<file path="config.mk">
export PLATFORM = asap7
export DESIGN_NAME = uart_fifo_ctrl_flat
export DESIGN_NICKNAME = d
export VERILOG_FILES = /design/src/rtl/uart_fifo_ctrl_if.sv /design/src/rtl/uart_fifo_ctrl.sv /design/src/flat_wrapper.sv
export SDC_FILE = /design/constraint.sdc
export NUM_CORES = 1
export LEC_CHECK = 0
export ABC_AREA = 1
export BUFFER_PORTS_ARGS = -buffer_cell BUFx2_ASAP7_75t_R
export CORE_MARGIN = 2.5
export CORE_UTILIZATION = 55
export CORNER = TC
export DETAILED_ROUTE_END_ITERATION = 8
export PLACE_DENSITY = 0.88
export SKIP_LAST_GASP = 1
export SYNTH_ARGS = -nofsm -noshare
export SYNTH_HDL_FRONTEND = slang
export SYNTH_SLANG_ARGS = --single-unit
</file>
<file path="constraint.sdc">
# times in ps, capacitances in fF
create_clock -name clk -period 327 [get_ports clk]
set_input_delay 32.7 -clock clk [delete_from_list [all_inputs] [get_ports clk]]
set_output_delay 32.7 -clock clk [all_outputs]
set_load 1 [all_outputs]
</file>
<file path="src/rtl/uart_fifo_ctrl_if.sv">
// uart_fifo_ctrl_if: core byte streams, status and uart_controller handshake for uart_fifo_ctrl
interface uart_fifo_ctrl_if #(
  parameter int TX_DEPTH = 16,
  parameter int RX_DEPTH = 16
);
  localparam int TCW = $clog2(TX_DEPTH) + 1;
  localparam int RCW = $clog2(RX_DEPTH) + 1;
  logic [7:0]     tx_data;
  logic           tx_valid;
  logic           tx_ready;
  logic [7:0]     rx_data;
  logic           rx_valid;
  logic           rx_ready;
  logic [TCW-1:0] tx_count;
  logic [RCW-1:0] rx_count;
  logic           rx_overflow;
  logic           overflow_clear;
  logic [7:0]     uart_send_data;
  logic           uart_send;
  logic           uart_send_busy;
  logic [7:0]     uart_rev_data;
  logic           uart_rev_data_valid;
  logic           uart_rev_data_invalid;
  modport master (
    output tx_data, tx_valid, rx_ready, overflow_clear, uart_send_busy, uart_rev_data, uart_rev_data_valid,
    input  tx_ready, rx_data, rx_valid, tx_count, rx_count, rx_overflow, uart_send_data, uart_send, uart_rev_data_invalid
  );
  modport slave (
    input  tx_data, tx_valid, rx_ready, overflow_clear, uart_send_busy, uart_rev_data, uart_rev_data_valid,
    output tx_ready, rx_data, rx_valid, tx_count, rx_count, rx_overflow, uart_send_data, uart_send, uart_rev_data_invalid
  );
endinterface

</file>
<file path="src/rtl/uart_fifo_ctrl.sv">
// uart_fifo_ctrl: TX/RX byte FIFOs sequencing a uart_controller send/receive handshake
module uart_fifo_ctrl #(
  parameter int TX_DEPTH = 16,
  parameter int RX_DEPTH = 16
) (
  input logic clk,
  input logic rst,
  uart_fifo_ctrl_if.slave bus
);
  localparam int TAW = $clog2(TX_DEPTH);
  localparam int RAW = $clog2(RX_DEPTH);
  localparam int TCW = TAW + 1;
  localparam int RCW = RAW + 1;
  localparam logic [TCW-1:0] TX_FULL = TCW'(TX_DEPTH);
  localparam logic [RCW-1:0] RX_FULL = RCW'(RX_DEPTH);
  typedef enum logic [1:0] {TX_IDLE, TX_ISSUE, TX_WAIT_BUSY, TX_WAIT_DONE} tx_state_e;
  typedef enum logic [1:0] {RX_IDLE, RX_ACK, RX_WAIT_LOW} rx_state_e;
  logic [7:0]     tx_mem [TX_DEPTH];
  logic [7:0]     rx_mem [RX_DEPTH];
  logic [TAW-1:0] tx_wr_q, tx_wr_d, tx_rd_q, tx_rd_d;
  logic [RAW-1:0] rx_wr_q, rx_wr_d, rx_rd_q, rx_rd_d;
  logic [TCW-1:0] tx_count_q, tx_count_d;
  logic [RCW-1:0] rx_count_q, rx_count_d;
  logic           rx_overflow_q, rx_overflow_d;
  logic           tx_push, tx_pop, rx_push, rx_pop, rx_cap, rx_drop, rx_full;
  tx_state_e      tx_state_q;
  rx_state_e      rx_state_q;
  logic           uart_send_q, rev_ack_q;
  logic [7:0]     uart_send_data_q;
  always_comb begin
    tx_push       = bus.tx_valid && tx_count_q != TX_FULL;
    tx_pop        = tx_state_q == TX_IDLE && tx_count_q != '0 && !bus.uart_send_busy;
    rx_pop        = bus.rx_ready && rx_count_q != '0;
    rx_cap        = rx_state_q == RX_IDLE && bus.uart_rev_data_valid;
    // a pop in the capture cycle frees the slot the incoming byte needs
    rx_full       = rx_count_q == RX_FULL && !rx_pop;
    rx_push       = rx_cap && !rx_full;
    rx_drop       = rx_cap && rx_full;
    tx_wr_d       = tx_wr_q + TAW'(tx_push);
    tx_rd_d       = tx_rd_q + TAW'(tx_pop);
    tx_count_d    = tx_count_q + TCW'(tx_push) - TCW'(tx_pop);
    rx_wr_d       = rx_wr_q + RAW'(rx_push);
    rx_rd_d       = rx_rd_q + RAW'(rx_pop);
    rx_count_d    = rx_count_q + RCW'(rx_push) - RCW'(rx_pop);
    rx_overflow_d = rx_drop ? 1'b1 : bus.overflow_clear ? 1'b0 : rx_overflow_q;
  end
  always_ff @(posedge clk) begin
    if (rst) begin
      tx_wr_q       <= '0;
      tx_rd_q       <= '0;
      tx_count_q    <= '0;
      rx_wr_q       <= '0;
      rx_rd_q       <= '0;
      rx_count_q    <= '0;
      rx_overflow_q <= 1'b0;
    end else begin
      tx_wr_q       <= tx_wr_d;
      tx_rd_q       <= tx_rd_d;
      tx_count_q    <= tx_count_d;
      rx_wr_q       <= rx_wr_d;
      rx_rd_q       <= rx_rd_d;
      rx_count_q    <= rx_count_d;
      rx_overflow_q <= rx_overflow_d;
    end
  end
  always_ff @(posedge clk) begin
    if (tx_push) tx_mem[tx_wr_q] <= bus.tx_data;
    if (rx_push) rx_mem[rx_wr_q] <= bus.uart_rev_data;
  end
  always_ff @(posedge clk) begin
    if (rst) begin
      tx_state_q       <= TX_IDLE;
      uart_send_q      <= 1'b0;
      uart_send_data_q <= '0;
    end else begin
      case (tx_state_q)
        TX_IDLE: if (tx_pop) begin
          uart_send_data_q <= tx_mem[tx_rd_q];
          tx_state_q       <= TX_ISSUE;
        end
        TX_ISSUE: begin
          uart_send_q <= 1'b1;
          tx_state_q  <= TX_WAIT_BUSY;
        end
        TX_WAIT_BUSY: begin
          uart_send_q <= 1'b0;
          if (bus.uart_send_busy) tx_state_q <= TX_WAIT_DONE;
        end
        TX_WAIT_DONE: if (!bus.uart_send_busy) tx_state_q <= TX_IDLE;
      endcase
    end
  end
  always_ff @(posedge clk) begin
    if (rst) begin
      rx_state_q <= RX_IDLE;
      rev_ack_q  <= 1'b0;
    end else begin
      case (rx_state_q)
        RX_IDLE: if (bus.uart_rev_data_valid) begin
          rev_ack_q  <= 1'b1;
          rx_state_q <= RX_ACK;
        end
        RX_ACK: begin
          rev_ack_q  <= 1'b0;
          rx_state_q <= RX_WAIT_LOW;
        end
        RX_WAIT_LOW: if (!bus.uart_rev_data_valid) rx_state_q <= RX_IDLE;
        default: rx_state_q <= RX_IDLE;
      endcase
    end
  end
  assign bus.tx_ready              = tx_count_q != TX_FULL;
  assign bus.rx_valid              = rx_count_q != '0;
  assign bus.rx_data               = rx_mem[rx_rd_q];
  assign bus.tx_count              = tx_count_q;
  assign bus.rx_count              = rx_count_q;
  assign bus.rx_overflow           = rx_overflow_q;
  assign bus.uart_send             = uart_send_q;
  assign bus.uart_send_data        = uart_send_data_q;
  assign bus.uart_rev_data_invalid = rev_ack_q;
endmodule

</file>
<file path="src/flat_wrapper.sv">
// flat-port wrapper written by rule: the top's interface ports become plain ports
module uart_fifo_ctrl_flat 
#(
  parameter int TX_DEPTH = 16,
  parameter int RX_DEPTH = 16
)
  (clk, rst, bus_tx_data, bus_tx_valid, bus_rx_ready, bus_overflow_clear, bus_uart_send_busy, bus_uart_rev_data, bus_uart_rev_data_valid, bus_tx_ready, bus_rx_data, bus_rx_valid, bus_tx_count, bus_rx_count, bus_rx_overflow, bus_uart_send_data, bus_uart_send, bus_uart_rev_data_invalid);
  uart_fifo_ctrl_if #(.TX_DEPTH(TX_DEPTH), .RX_DEPTH(RX_DEPTH)) bus_i ();
  input logic clk;
  input logic rst;
  input wire logic [$bits(bus_i.tx_data)-1:0] bus_tx_data;
  input wire logic [$bits(bus_i.tx_valid)-1:0] bus_tx_valid;
  input wire logic [$bits(bus_i.rx_ready)-1:0] bus_rx_ready;
  input wire logic [$bits(bus_i.overflow_clear)-1:0] bus_overflow_clear;
  input wire logic [$bits(bus_i.uart_send_busy)-1:0] bus_uart_send_busy;
  input wire logic [$bits(bus_i.uart_rev_data)-1:0] bus_uart_rev_data;
  input wire logic [$bits(bus_i.uart_rev_data_valid)-1:0] bus_uart_rev_data_valid;
  output wire logic [$bits(bus_i.tx_ready)-1:0] bus_tx_ready;
  output wire logic [$bits(bus_i.rx_data)-1:0] bus_rx_data;
  output wire logic [$bits(bus_i.rx_valid)-1:0] bus_rx_valid;
  output wire logic [$bits(bus_i.tx_count)-1:0] bus_tx_count;
  output wire logic [$bits(bus_i.rx_count)-1:0] bus_rx_count;
  output wire logic [$bits(bus_i.rx_overflow)-1:0] bus_rx_overflow;
  output wire logic [$bits(bus_i.uart_send_data)-1:0] bus_uart_send_data;
  output wire logic [$bits(bus_i.uart_send)-1:0] bus_uart_send;
  output wire logic [$bits(bus_i.uart_rev_data_invalid)-1:0] bus_uart_rev_data_invalid;
  assign bus_i.tx_data = bus_tx_data;
  assign bus_i.tx_valid = bus_tx_valid;
  assign bus_i.rx_ready = bus_rx_ready;
  assign bus_i.overflow_clear = bus_overflow_clear;
  assign bus_i.uart_send_busy = bus_uart_send_busy;
  assign bus_i.uart_rev_data = bus_uart_rev_data;
  assign bus_i.uart_rev_data_valid = bus_uart_rev_data_valid;
  assign bus_tx_ready = bus_i.tx_ready;
  assign bus_rx_data = bus_i.rx_data;
  assign bus_rx_valid = bus_i.rx_valid;
  assign bus_tx_count = bus_i.tx_count;
  assign bus_rx_count = bus_i.rx_count;
  assign bus_rx_overflow = bus_i.rx_overflow;
  assign bus_uart_send_data = bus_i.uart_send_data;
  assign bus_uart_send = bus_i.uart_send;
  assign bus_uart_rev_data_invalid = bus_i.uart_rev_data_invalid;
  uart_fifo_ctrl #(.TX_DEPTH(TX_DEPTH), .RX_DEPTH(RX_DEPTH)) u_core (.clk(clk), .rst(rst), .bus(bus_i));
endmodule
</file>
# Word level (Yosys, flattened, before mapping)
# Memories as Yosys holds them, arrays and structs flattened. A register that Yosys moved wholly into a read port is not among the register bits.
# Cells that the tools add are included.
[totals]
ff_bits = 33
mem_bits_rw = 256
out_inout_bits = 31
word_cells = 72
mem_count = 2
[op_classes]
add_sub_neg = 8
n_eq_ne = 12
mux = 17
n_reduce_logical = 22
[mem_list]
columns = ["name", "words", "word_bits", "read_ports", "rd_clocked_by_memory_dff", "wr", "line_no", "source"]
rows = [
  ["u_core.rx_mem", 16, 8, 1, 1, 1, "uart_fifo_ctrl.sv:19", "logic [7:0] rx_mem [RX_DEPTH];"],
  ["u_core.tx_mem", 16, 8, 1, 1, 1, "uart_fifo_ctrl.sv:18", "logic [7:0] tx_mem [TX_DEPTH];"],
]
[ops]
columns = ["cell", "count"]
rows = [
  ["adder 4 x 1 -> 4 bit", 4],
  ["adder 5 x 1 -> 5 bit", 2],
  ["two-way mux 2 bit", 5],
  ["nonzero test 5 bit", 2],
  ["subtractor 5 x 1 -> 5 bit", 2],
  ["logical AND 1 bit", 8],
  ["inequality test 2 bit, second input constant", 4],
  ["case mux 2 bit (4 select lines)", 1],
  ["two-way mux 1 bit", 7],
  ["equality test 2 bit, second input constant", 3],
  ["case mux 2 bit (3 select lines)", 1],
  ["AND reduction 2 bit", 3],
  ["nonzero test 2 bit", 3],
  ["equality test 5 bit, second input constant", 1],
  ["inequality test 5 bit, second input constant", 1],
  ["equality test 2 x 1 -> 1 bit, second input constant", 2],
  ["logical NOT 2 bit", 2],
  ["two-way mux 4 bit", 1],
  ["case mux 1 bit (2 select lines)", 2],
  ["logical NOT 1 bit", 3],
  ["AND reduction 3 bit", 1],
  ["inequality test 2 x 1 -> 1 bit, second input constant", 1],
]

# Logic depth before layout (Yosys ltp)
# Gate-level depths: netlist of run 1.
[logic_depth]
ltp_word = 8
mapped_depth = 13
ltp_nobuf = 13

# Worst setup path before layout of run 1
# No wires, ideal clock.
[synth_path]
kind = "flip-flop to flip-flop"
start = "register u_core.rx_count_q[1] (netlist: u_core.bus.rx_count[1])"
end = "register u_core.rx_count_q[4] (netlist: u_core.bus.rx_count[4])"
t_arrival_ps = 336.9
required_time_ps = 308.5
setup_slack_ps = -28.4
path_stages_with_launch = 12
n_path_buf = 1
path_cell_list = "DFFHQNx1 BUFx6f INVx2 NOR2x1 AOI211x1 INVx1 AOI21x1 FAx1 NOR2x1 AO32x1 AOI21x1 OA21x2"
[synth_between]
elab_chain_len = 8
word_cells_on_any_way = 9
classes_between = "add/sub: 2; eq/ne: 1; reduce/logical: 6"
[synth_rtl]
columns = ["element", "line_no", "source"]
rows = [
  ["start, declared", "uart_fifo_ctrl.sv:23", "logic [RCW-1:0] rx_count_q, rx_count_d;"],
  ["start signal, assigned", "uart_fifo_ctrl.sv:62", "rx_count_q <= rx_count_d;"],
  ["nonzero test 5 bit", "uart_fifo_ctrl.sv:33", "rx_pop = bus.rx_ready && rx_count_q != '0;"],
  ["logical AND 1 bit", "uart_fifo_ctrl.sv:33", ""],
  ["logical NOT 1 bit", "uart_fifo_ctrl.sv:36", "rx_full = rx_count_q == RX_FULL && !rx_pop;"],
  ["logical AND 1 bit", "uart_fifo_ctrl.sv:36", ""],
  ["logical NOT 1 bit", "uart_fifo_ctrl.sv:37", "rx_push = rx_cap && !rx_full;"],
  ["logical AND 1 bit", "uart_fifo_ctrl.sv:37", ""],
  ["adder 5 x 1 -> 5 bit", "uart_fifo_ctrl.sv:44", "rx_count_d = rx_count_q + RCW'(rx_push) - RCW'(rx_pop);"],
  ["subtractor 5 x 1 -> 5 bit (*)", "uart_fifo_ctrl.sv:44", ""],
]
# Mark *: on every way between the ends. The rest lies on a longest branch, timed or not.
# A chain may end at the register's enable or synchronous reset.

==> impl_metrics.csv, run 1 <==
group,metric,value,unit
placement,gp_congestion,0.5572,
setup_path,r2r_cells,6,
placement,placed_area,212.7,um2
timing,worstMarginPinSlew,157.5,ps
logic_synthesis,ys_seq_area_frac,0.4114,
routing,routedWlPerCell,2.303,um
floorplan,die_area,603.3,um2
layout,layout-drive-gt1-share,0.2529,
power,power_frac_comb,0.345,
global_route,grt_pass1_wl,6.704,mm
logic_synthesis,synthCells,1624,
placement,hpwl,2.812,mm
setup_path,crit_required,294,ps
routing,wl_m2,1.541,mm
setup_path,worstSetupStartpointType,"flop",
power,powerDensity,16490,nW/um2
placement,io_buffers,53,
timing,fin_ws,-60.68,ps
flow_run,maxCapViolations,0,
routing,drt_iter0_markers,282,
timing,setup_violations,15,
timing,slew_viol_final,0,
power,p_int,2621,uW
timing,finalHoldViolCount,0,
logic_synthesis,syn-cell-area,210.5,um2
routing,wl_m4,599,um
global_route,grt_usage,0.08274,
floorplan,die_w,24.56,um
clock_network,cts_tree,"built",
layout,syn_to_final_growth,9.157,%
clock_network,cts_buffers,37,
clock_network,clock_sinks,297,
floorplan,rows,71,
power,switching_power,1168,uW
layout,fin_nets,1748,
placement,pre_cts_ws,-0.2452,ps
power,switching_share,0.3083,
timing,max-slew-margin-rel,0.5077,
worst_hold_path,min_path_cells,5,
clock_network,clk_pin_slew_worst_paths,16,ps
routing,num_vias,14592,
floorplan,io_pins,54,
logic_synthesis,avgSynthCellArea,0.1296,um2
floorplan,die_height,24.56,um
global_route,first_global_vias,13217,
global_route,grt_overflow_total,0,
power,ir_drop,5.032,mV
timing,finalClockSkew,8.990,ps
logic_synthesis,synth_flop_cell,"DFFHQNx1",
logic_synthesis,yosysWarnings,1,
floorplan,initial_utilization,0.5633,
floorplan,core_area,373.7,um2
clock_network,cts_buffer_depth,3,
logic_synthesis,ys_ff_latch,297,
timing,grt_setup_unrepaired,"true",
logic_synthesis,synth_nets,1649,
status,failed_checks,"negative setup slack",
routing,ant_nets,0,
setup_path,cp_max_fo,32,
logic_synthesis,synthArstFlopShare,0,
setup_path,worstSetupPathType,"flop to primary output",
layout,final_cell_mix,"DFFHQNx1 (296), AO21x1 (270), AOI21x1 (151)",
routing,remaining_drc_errors,0,
timing,finalCritPeriodShare,1.186,
status,outcome,"finished, violations left",
power,seqPwrFrac,0.401,
routing,wl_m3,2.123,mm
routing,first_pass_iters,4,
worst_hold_path,hold_path.class,"primary input to flop",
layout,final_common_cell,"DFFHQNx1",
timing,fin_crit,387.7,ps
layout,diodes,0,
power,leakage,0.2168,uW
clock_network,clockRootBuffer,"BUFx4",
global_route,grt_max_degree,65,
setup_path,arrival,355,ps
logic_synthesis,yosysUniqueCellTypes,32,
power,clock_power_share,0.254,
routing,wirelength,4.353,mm
setup_path,end_kind,"primary output",
clock_network,h-tree-depth,2,
timing,max_freq,2.579,GHz
clock_network,clock_latency,102,ps
layout,design_area,229.8,um2
routing,drt-vias-per-instance,7.721,
[cell families (layout without fill, tap and decap cells)]
logic type,Yosys count,count (layout),synth area share
compound gates,648,648,0.3154
xor+xnor,5,5,0.003809
fa+ha+maj,2,2,0.001939
buf+inv,253,375,0.08194
flops,297,297,0.4114
simple gates,419,421,0.1855
[synth_stat cells (3+ instances only)]
master	n	area share
XOR2x2	5	0.0038
OAI21x1	93	0.052
AO32x1	3	0.0017
AND3x1	38	0.016
BUFx2	85	0.029
OA211x2	15	0.0083
NOR2x1	143	0.059
NOR2x2	13	0.0090
BUFx6f	14	0.0097
NAND2x2	20	0.014
AO21x1	270	0.11
OR3x1	45	0.019
AO21x2	4	0.0019
OA21x2	102	0.049
BUFx12f	5	0.0062
BUFx3	22	0.0091
AND2x2	16	0.0066
AO22x1	8	0.0050
INVx1	121	0.025
DFFHQNx1	297	0.41
INVx2	3	0.00083
AOI21x1	151	0.084
NAND3x1	3	0.0023
NAND2x1	136	0.057
[critical path, stage by stage, from the launching register on]
cell,delay [ps]
DFFHQNx2,70
BUFx3,27
BUFx10,31
AO21x1,28
AND3x1,28
NOR2x1,12
AO22x2,32
BUFx3,19
[state kept, by name, summed over array words and instances (netlist names)]
register                          flops
u_core.tx_state_q                     2
u_core.bus.rx_overflow                1
u_core.rx_rd_q                        4
u_core.rx_state_q                     2
u_core.bus.uart_send                  1
u_core.bus.uart_send_data             8
u_core.bus.uart_rev_data_invalid      1
u_core.tx_mem                       128
u_core.bus.tx_count                   5
u_core.bus.rx_count                   5
u_core.tx_rd_q                        4
u_core.rx_wr_q                        4
u_core.tx_wr_q                        4
u_core.rx_mem                       128
[stage by stage]
| step | utilization | hold WS, ps | TNS, ps | total power (uW) | std cells |
|---|---|---|---|---|---|
| global route | 0.6149 | 0.04551 | -870.2 | 3896 | 1890 |
| floorplan | - | 45.38 | -38.59 | 2563 | 1624 |
| CTS | 0.6093 | 0.2455 | -516.1 | 3742 | 1872 |
| global placement | 0.5691 | 51.74 | 0 | 2740 | 1749 |
| detailed placement | 0.5691 | 52.26 | -0.2452 | 2760 | 1749 |
| finish | 0.6149 | 5.806 | -476.1 | 3789 | 1890 |
[path summary, 6_finish.rpt]
| path | start | endpoint | slack (ps) |
|---|---|---|---|
| worst max-delay path | u_core.rx_rd_q[0] | bus_rx_data[7] | -61 |
| worst min-delay path | bus_tx_data[6] | u_core.tx_mem[13][6] | 6 |
| worst max register to register | u_core.bus.rx_count[0] | u_core.rx_mem[15][6] | -5 |
| worst min register to register | u_core.tx_mem[15][6] | u_core.tx_mem[15][6] | 52 |
[per-layer routing]
layer	track usage	up-vias	share of wire
M1	-	5609	-
M3	0.1689	997	0.49
M6	0	0	0
M2	0.1929	7882	0.35
M4	0.02199	104	0.14
M5	0.01644	0	0.020
M7	0	-	0
[final cells by class]
cell class | count | area (um2)
repair buffers | 185 | 16.26
multi-input cells | 1076 | 107.0
clock inverters | 2 | 0.1458
inverters | 126 | 5.745
flip-flops and latches | 297 | 86.62
fillers | 1672 | 143.9
well taps | 142 | 4.141
clock buffers | 62 | 9.842
[power groups by stage]
stage	logic (uW)	clock network (uW)	registers, uW
3_3_place_gp	1190	0	1550
5_1_grt	1360	1000	1530
2_1_floorplan	1020	0	1540
6_report	1310	963	1520
4_1_cts	1260	965	1520
3_5_place_dp	1210	0	1550
[repair_timing]
| item | CTS | global route |
|---|---|---|
| gates resized for setup | 23 | 9 |
| gates cloned | 3 | 5 |
| setup buffers | 3 | 12 |
| setup endpoints to repair | 9 | 16 |
| hold buffers | 53 | 1 |
| pin swaps | 8 | 12 |
| hold endpoints to repair | 163 | 1 |
No activity file was read; power rests on OpenSTA's default activity.
==> inputs of run 2 (changes only) <==
--- a/config.mk
+++ b/config.mk
@@ -11,6 +11,7 @@
 export CORE_UTILIZATION = 55
 export CORNER = TC
 export DETAILED_ROUTE_END_ITERATION = 8
+export GPL_TIMING_DRIVEN = 0
 export PLACE_DENSITY = 0.88
 export SKIP_LAST_GASP = 1
 export SYNTH_ARGS = -nofsm -noshare
==> impl_metrics.csv, run 2 (same netlist as run 1, synthesis figures left out) <==
group,metric,value,unit
status,outcome,"finished, violations left",
status,failed_checks,"negative setup slack",
layout,postLayoutCoreUtil,0.6277,
layout,final_cell_mix,"DFFHQNx1 (297), AO21x1 (270), BUFx2 (173)",
layout,multiInputGateArea,106.8,um2
routing,first_pass_iters,6,
timing,finalHoldViolCount,0,
layout,design_area,234.6,um2
floorplan,rows,71,
layout,stdcell_count,1956,
routing,ant_nets,0,
floorplan,io_pins,54,
clock_network,clockRootBuffer,"BUFx4",
layout,final_common_cell,"DFFHQNx1",
clock_network,cts_buffers,36,
global_route,m3_usage,0.1876,
global_route,grt_max_degree,12,
worst_hold_path,min-delay-start,"bus_tx_data[5]",
power,switching_power,1186,uW
routing,routedWlPerCell,2.582,um
layout,syn_to_final_growth,11.43,%
placement,dp.cells,1802,
clock_network,h-tree-depth,2,
placement,pre_cts_ws,-51.35,ps
layout,regArea,86.61,um2
placement,gp_congestion,0.6053,
routing,drt-vias-per-instance,7.815,
setup_path,crit_start,"u_core.rx_rd_q[0]",
timing,fin_ws,-52.46,ps
setup_path,arrival,347,ps
timing,worstMarginPinSlew,132.4,ps
global_route,first_global_vias,13906,
routing,num_vias,15286,
setup_path,rr_startpoint,"u_core.bus.rx_count[1]",
routing,remaining_drc_errors,0,
power,power_frac_comb,0.370,
placement,io_buffers,36,
routing,wirelength,5.050,mm
setup_path,worstSetupStartpointType,"flop",
power,leakage,0.2278,uW
global_route,use_m4,0.03628,
setup_path,crit_required,294,ps
global_route,grt_usage,0.09766,
clock_network,clk_pin_slew_worst_paths,16,ps
global_route,grt_pass1_wl,7.594,mm
power,powerDensity,15800,nW/um2
setup_path,worstSetupPathType,"flop to primary output",
setup_path,cp_max_fo,5,
placement,placed_area,217.3,um2
clock_network,cts_tree,"built",
timing,fin_crit,379.5,ps
power,switching_share,0.3202,
timing,max_freq,2.635,GHz
timing,finalCritPeriodShare,1.160,
layout,nFillCells,1764,
power,seqPwrFrac,0.410,
floorplan,die_height,24.56,um
global_route,gr-max-usage-layer,"M2",
timing,finalClockSkew,6.210,ps
floorplan,die_w,24.56,um
floorplan,die_area,603.3,um2
clock_network,clock_sinks,297,
placement,hpwl,3.451,mm
routing,drt_iter0_markers,361,
layout,fin_nets,1819,
power,p_int,2519,uW
layout,diodes,0,
global_route,grtUsagem2,0.2336,
floorplan,core_area,373.7,um2
timing,grt_setup_unrepaired,"true",
flow_run,maxCapViolations,0,
power,ir_drop,5.837,mV
timing,setup_violations,10,
setup_path,end_kind,"primary output",
clock_network,clock_latency,96,ps
layout,layout-drive-gt1-share,0.2811,
power,clock_power_share,0.220,
timing,max-slew-margin-rel,0.5862,
floorplan,initial_utilization,0.5633,
timing,slew_viol_final,0,
worst_hold_path,hold_path.class,"primary input to flop",
clock_network,cts_buffer_depth,3,
global_route,grt_overflow_total,0,
-- run 2: changes by cell type in the layout (fill, tap and decap cells not counted), sizes merged --
cell	change
INV	-2
NAND2	-2
BUF	+70
-- run 2: stage by stage --
step	setup TNS [ps]	hold slack (ps)	total power (uW)
after global routing	-702.7	1.265	3801
after detailed placement	-686.4	52.27	2773
after global placement	-494.0	51.91	2754
final	-404.0	7.323	3706
after CTS	-400.7	2.322	3647
after floorplan	-38.59	45.38	2563
-- run 2: per-layer routing --
layer | up-vias | wire, um | part of all wire
M6 | 0 | 14 | 0.0028
M1 | 5745 | - | -
M2 | 8191 | 1703 | 0.34
M5 | 11 | 113 | 0.022
M7 | - | 0 | 0
M3 | 1211 | 2346 | 0.46
M4 | 128 | 873 | 0.17
-- run 2: path summary, 6_finish.rpt --
path                                 end  slack (ps)  cells past startpoint
setup / recovery          bus_rx_data[2]         -52                      8
hold / removal       u_core.tx_mem[1][5]           7                      5
setup reg to reg  u_core.bus.rx_count[4]          -2                     11
hold reg to reg      u_core.tx_mem[3][2]          52                      1
-- run 2: layout make-up --
type,instances,share of cell area
flip-flops and latches,297,0.3692
well taps,142,0.01765
multi-input cells,1074,0.4553
repair buffers,135,0.04513
inverters,126,0.02461
clock buffers,58,0.03406
plain buffers,124,0.05402
-- run 2: what timing repair did --
item / CTS / global route
resized for setup: 58 / 4
setup endpoints to repair: 51 / 27
setup buffers: 20 / 19
pin swaps: 19 / 12
hold buffers: 59 / 0
cloned: 1 / 0
hold endpoints to repair: 148 / 0
-- run 2: power by group through the flow --
stage / combinational, uW / sequential (uW) / clock, uW
4_1_cts: 1320 / 1520 / 813
5_1_grt: 1420 / 1530 / 851
3_5_place_dp: 1220 / 1560 / 0
6_report: 1370 / 1520 / 815
3_3_place_gp: 1200 / 1550 / 0
2_1_floorplan: 1020 / 1540 / 0
-- run 2: critical path: stages (launching register included) --
cell	delay, ps
DFFHQNx1	64
INVx2	26
BUFx6f	26
AO21x1	20
AO21x1	19
AND3x1	29
NOR2x1	12
AO22x2	32
BUFx3	19
==> inputs of run 3 (changes only) <==
--- a/config.mk
+++ b/config.mk
@@ -13,6 +13,7 @@
 export DETAILED_ROUTE_END_ITERATION = 8
 export GPL_TIMING_DRIVEN = 0
 export PLACE_DENSITY = 0.88
+export RECOVER_POWER = 50
 export SKIP_LAST_GASP = 1
 export SYNTH_ARGS = -nofsm -noshare
 export SYNTH_HDL_FRONTEND = slang
==> impl_metrics.csv, run 3 (same netlist as run 1, synthesis figures left out) <==
group,metric,value,unit
status,outcome,"finished, violations left",
status,failed_checks,"negative setup slack",
timing,slew_viol_final,0,
floorplan,core_area,373.7,um2
setup_path,crit_family,"buffers and inverters",
floorplan,die_height,24.56,um
placement,io_buffers,36,
timing,setup_violations,83,
placement,hpwl,3.451,mm
layout,layout-drive-gt1-share,0.2729,
clock_network,cts_buffers,36,
routing,first_pass_iters,4,
setup_path,critPathBufInv,3,
power,ir_drop,5.954,mV
clock_network,clock_sinks,297,
global_route,grt_pass1_wl,7.594,mm
layout,fin_nets,1819,
routing,remaining_drc_errors,0,
clock_network,cts_buffer_depth,3,
power,powerDensity,15810,nW/um2
clock_network,clock_latency,96,ps
layout,nFillCells,1791,
layout,design_area,233.2,um2
routing,routedWlPerCell,2.588,um
global_route,m3_usage,0.1876,
setup_path,end_kind,"primary output",
timing,fin_ws,-51.13,ps
setup_path,crit_start,"u_core.rx_rd_q[0]",
setup_path,worst_path_max_delay_cell,"DFFHQNx1",
floorplan,initial_utilization,0.5633,
global_route,grtUsagem2,0.2336,
worst_hold_path,hold_path.class,"primary input to flop",
power,leakage,0.2249,uW
global_route,first_global_vias,13906,
setup_path,arrival,345,ps
placement,placed_area,217.3,um2
worst_hold_path,min-delay-start,"bus_tx_data[5]",
placement,gp_congestion,0.6053,
timing,worstMarginPinSlew,139.2,ps
routing,wirelength,5.063,mm
clock_network,h-tree-depth,2,
layout,final_common_cell,"DFFHQNx1",
setup_path,rr_startpoint,"u_core.bus.rx_count[1]",
timing,max_freq,2.645,GHz
layout,diodes,0,
global_route,grt_max_degree,12,
global_route,grt_usage,0.09766,
setup_path,cp_max_fo,5,
setup_path,worstSetupPathType,"flop to primary output",
global_route,grt_overflow_total,0,
global_route,gr-max-usage-layer,"M2",
floorplan,die_w,24.56,um
timing,finalClockSkew,6.104,ps
routing,num_vias,15332,
routing,drt_iter0_markers,349,
layout,stdcell_count,1956,
timing,whs,6.847,ps
routing,ant_nets,0,
power,power,3687,uW
clock_network,cts_tree,"built",
timing,finalHoldViolCount,0,
placement,pre_cts_ws,-51.35,ps
floorplan,rows,71,
layout,final_cell_mix,"DFFHQNx1 (297), AO21x1 (270), BUFx2 (196)",
setup_path,crit_chain,"INVx2, BUFx6f, AO21x1, AO21x1, AND3x1, NOR2x1, AO22x2, BUFx3",
floorplan,die_area,603.3,um2
flow_run,maxCapViolations,0,
floorplan,io_pins,54,
setup_path,worstSetupStartpointType,"flop",
timing,grt_setup_unrepaired,"true",
setup_path,path_common_cell,"AO21x1",
setup_path,cp_slowest_stage_delay,64,ps
placement,dp.cells,1802,
timing,finalCritPeriodShare,1.156,
layout,syn_to_final_growth,10.78,%
clock_network,clockRootBuffer,"BUFx4",
timing,max-slew-margin-rel,0.5650,
routing,drt-vias-per-instance,7.838,
global_route,use_m4,0.03628,
clock_network,clk_pin_slew_worst_paths,16,ps
timing,fin_crit,378.1,ps
setup_path,crit_required,294,ps
## run 3: changes by cell type in the layout (fill, tap and decap cells not counted)
cell / previous run / this run
BUFx2: 173 / 196
INVx1: 117 / 119
NAND2x2: 20 / 11
BUFx3: 65 / 45
NOR2x1: 142 / 146
NOR2x2: 14 / 10
INVx4: 1 / 0
BUFx6f: 22 / 19
NAND2x1: 136 / 145
INVx5: 2 / 1
## run 3: layout make-up
| class | count | area, um2 | share of cell area |
|---|---|---|---|
| repair buffers | 135 | 10.41 | 0.04464 |
| flip-flops and latches | 297 | 86.61 | 0.3714 |
| plain buffers | 124 | 12.33 | 0.05289 |
| inverters | 126 | 5.672 | 0.02432 |
| multi-input cells | 1074 | 106.0 | 0.4547 |
| well taps | 142 | 4.141 | 0.01776 |
| clock buffers | 58 | 7.990 | 0.03426 |
## run 3: path summary, 6_finish.rpt
| check | to | slack [ps] | cells past startpoint |
|---|---|---|---|
| min | u_core.tx_mem[1][5] | 7 | 5 |
| max reg2reg | u_core.rx_mem[11][2] | -36 | 9 |
| max | bus_rx_data[2] | -51 | 8 |
| min reg2reg | u_core.tx_mem[3][2] | 52 | 1 |
## run 3: power by group
part / switching, uW / leakage [uW] / total, uW / internal, uW
Combinational: 683 / 0.150 / 1350 / 670
Clock: 376 / 0.0102 / 816 / 440
Sequential: 121 / 0.0650 / 1520 / 1400
## run 3: repair_timing
item                                   4_1_cts  5_1_grt
setup endpoints to repair                   51       27
setup buffers                               20       19
resized for setup                           58        4
cloned                                       1        0
hold buffers                                59        0
endpoints found under the hold margin      148        0
pin swaps                                   19       12
## run 3: per-stage QoR
step,TNS (ps),utilization
2_1_floorplan,-38.59,-
3_3_place_gp,-494.0,0.5814
3_5_place_dp,-686.4,0.5814
4_1_cts,-400.7,0.6235
5_1_grt,-2914,0.6240
6_report,-1753,0.6240
## run 3: tightest hold or removal path, cell delays in order
cell and delay (ps):
BUFx2 15, BUFx2 18, BUFx2 26, NOR2x1 14
AOI21x1 9
## run 3: routing by layer
layer	vias up	part of all wire	routed length [um]
M1	5745	-	-
M2	8227	0.33	1694
M3	1217	0.47	2357
M4	134	0.18	890
M5	9	0.022	112
M6	0	0.0018	9
M7	-	0	0
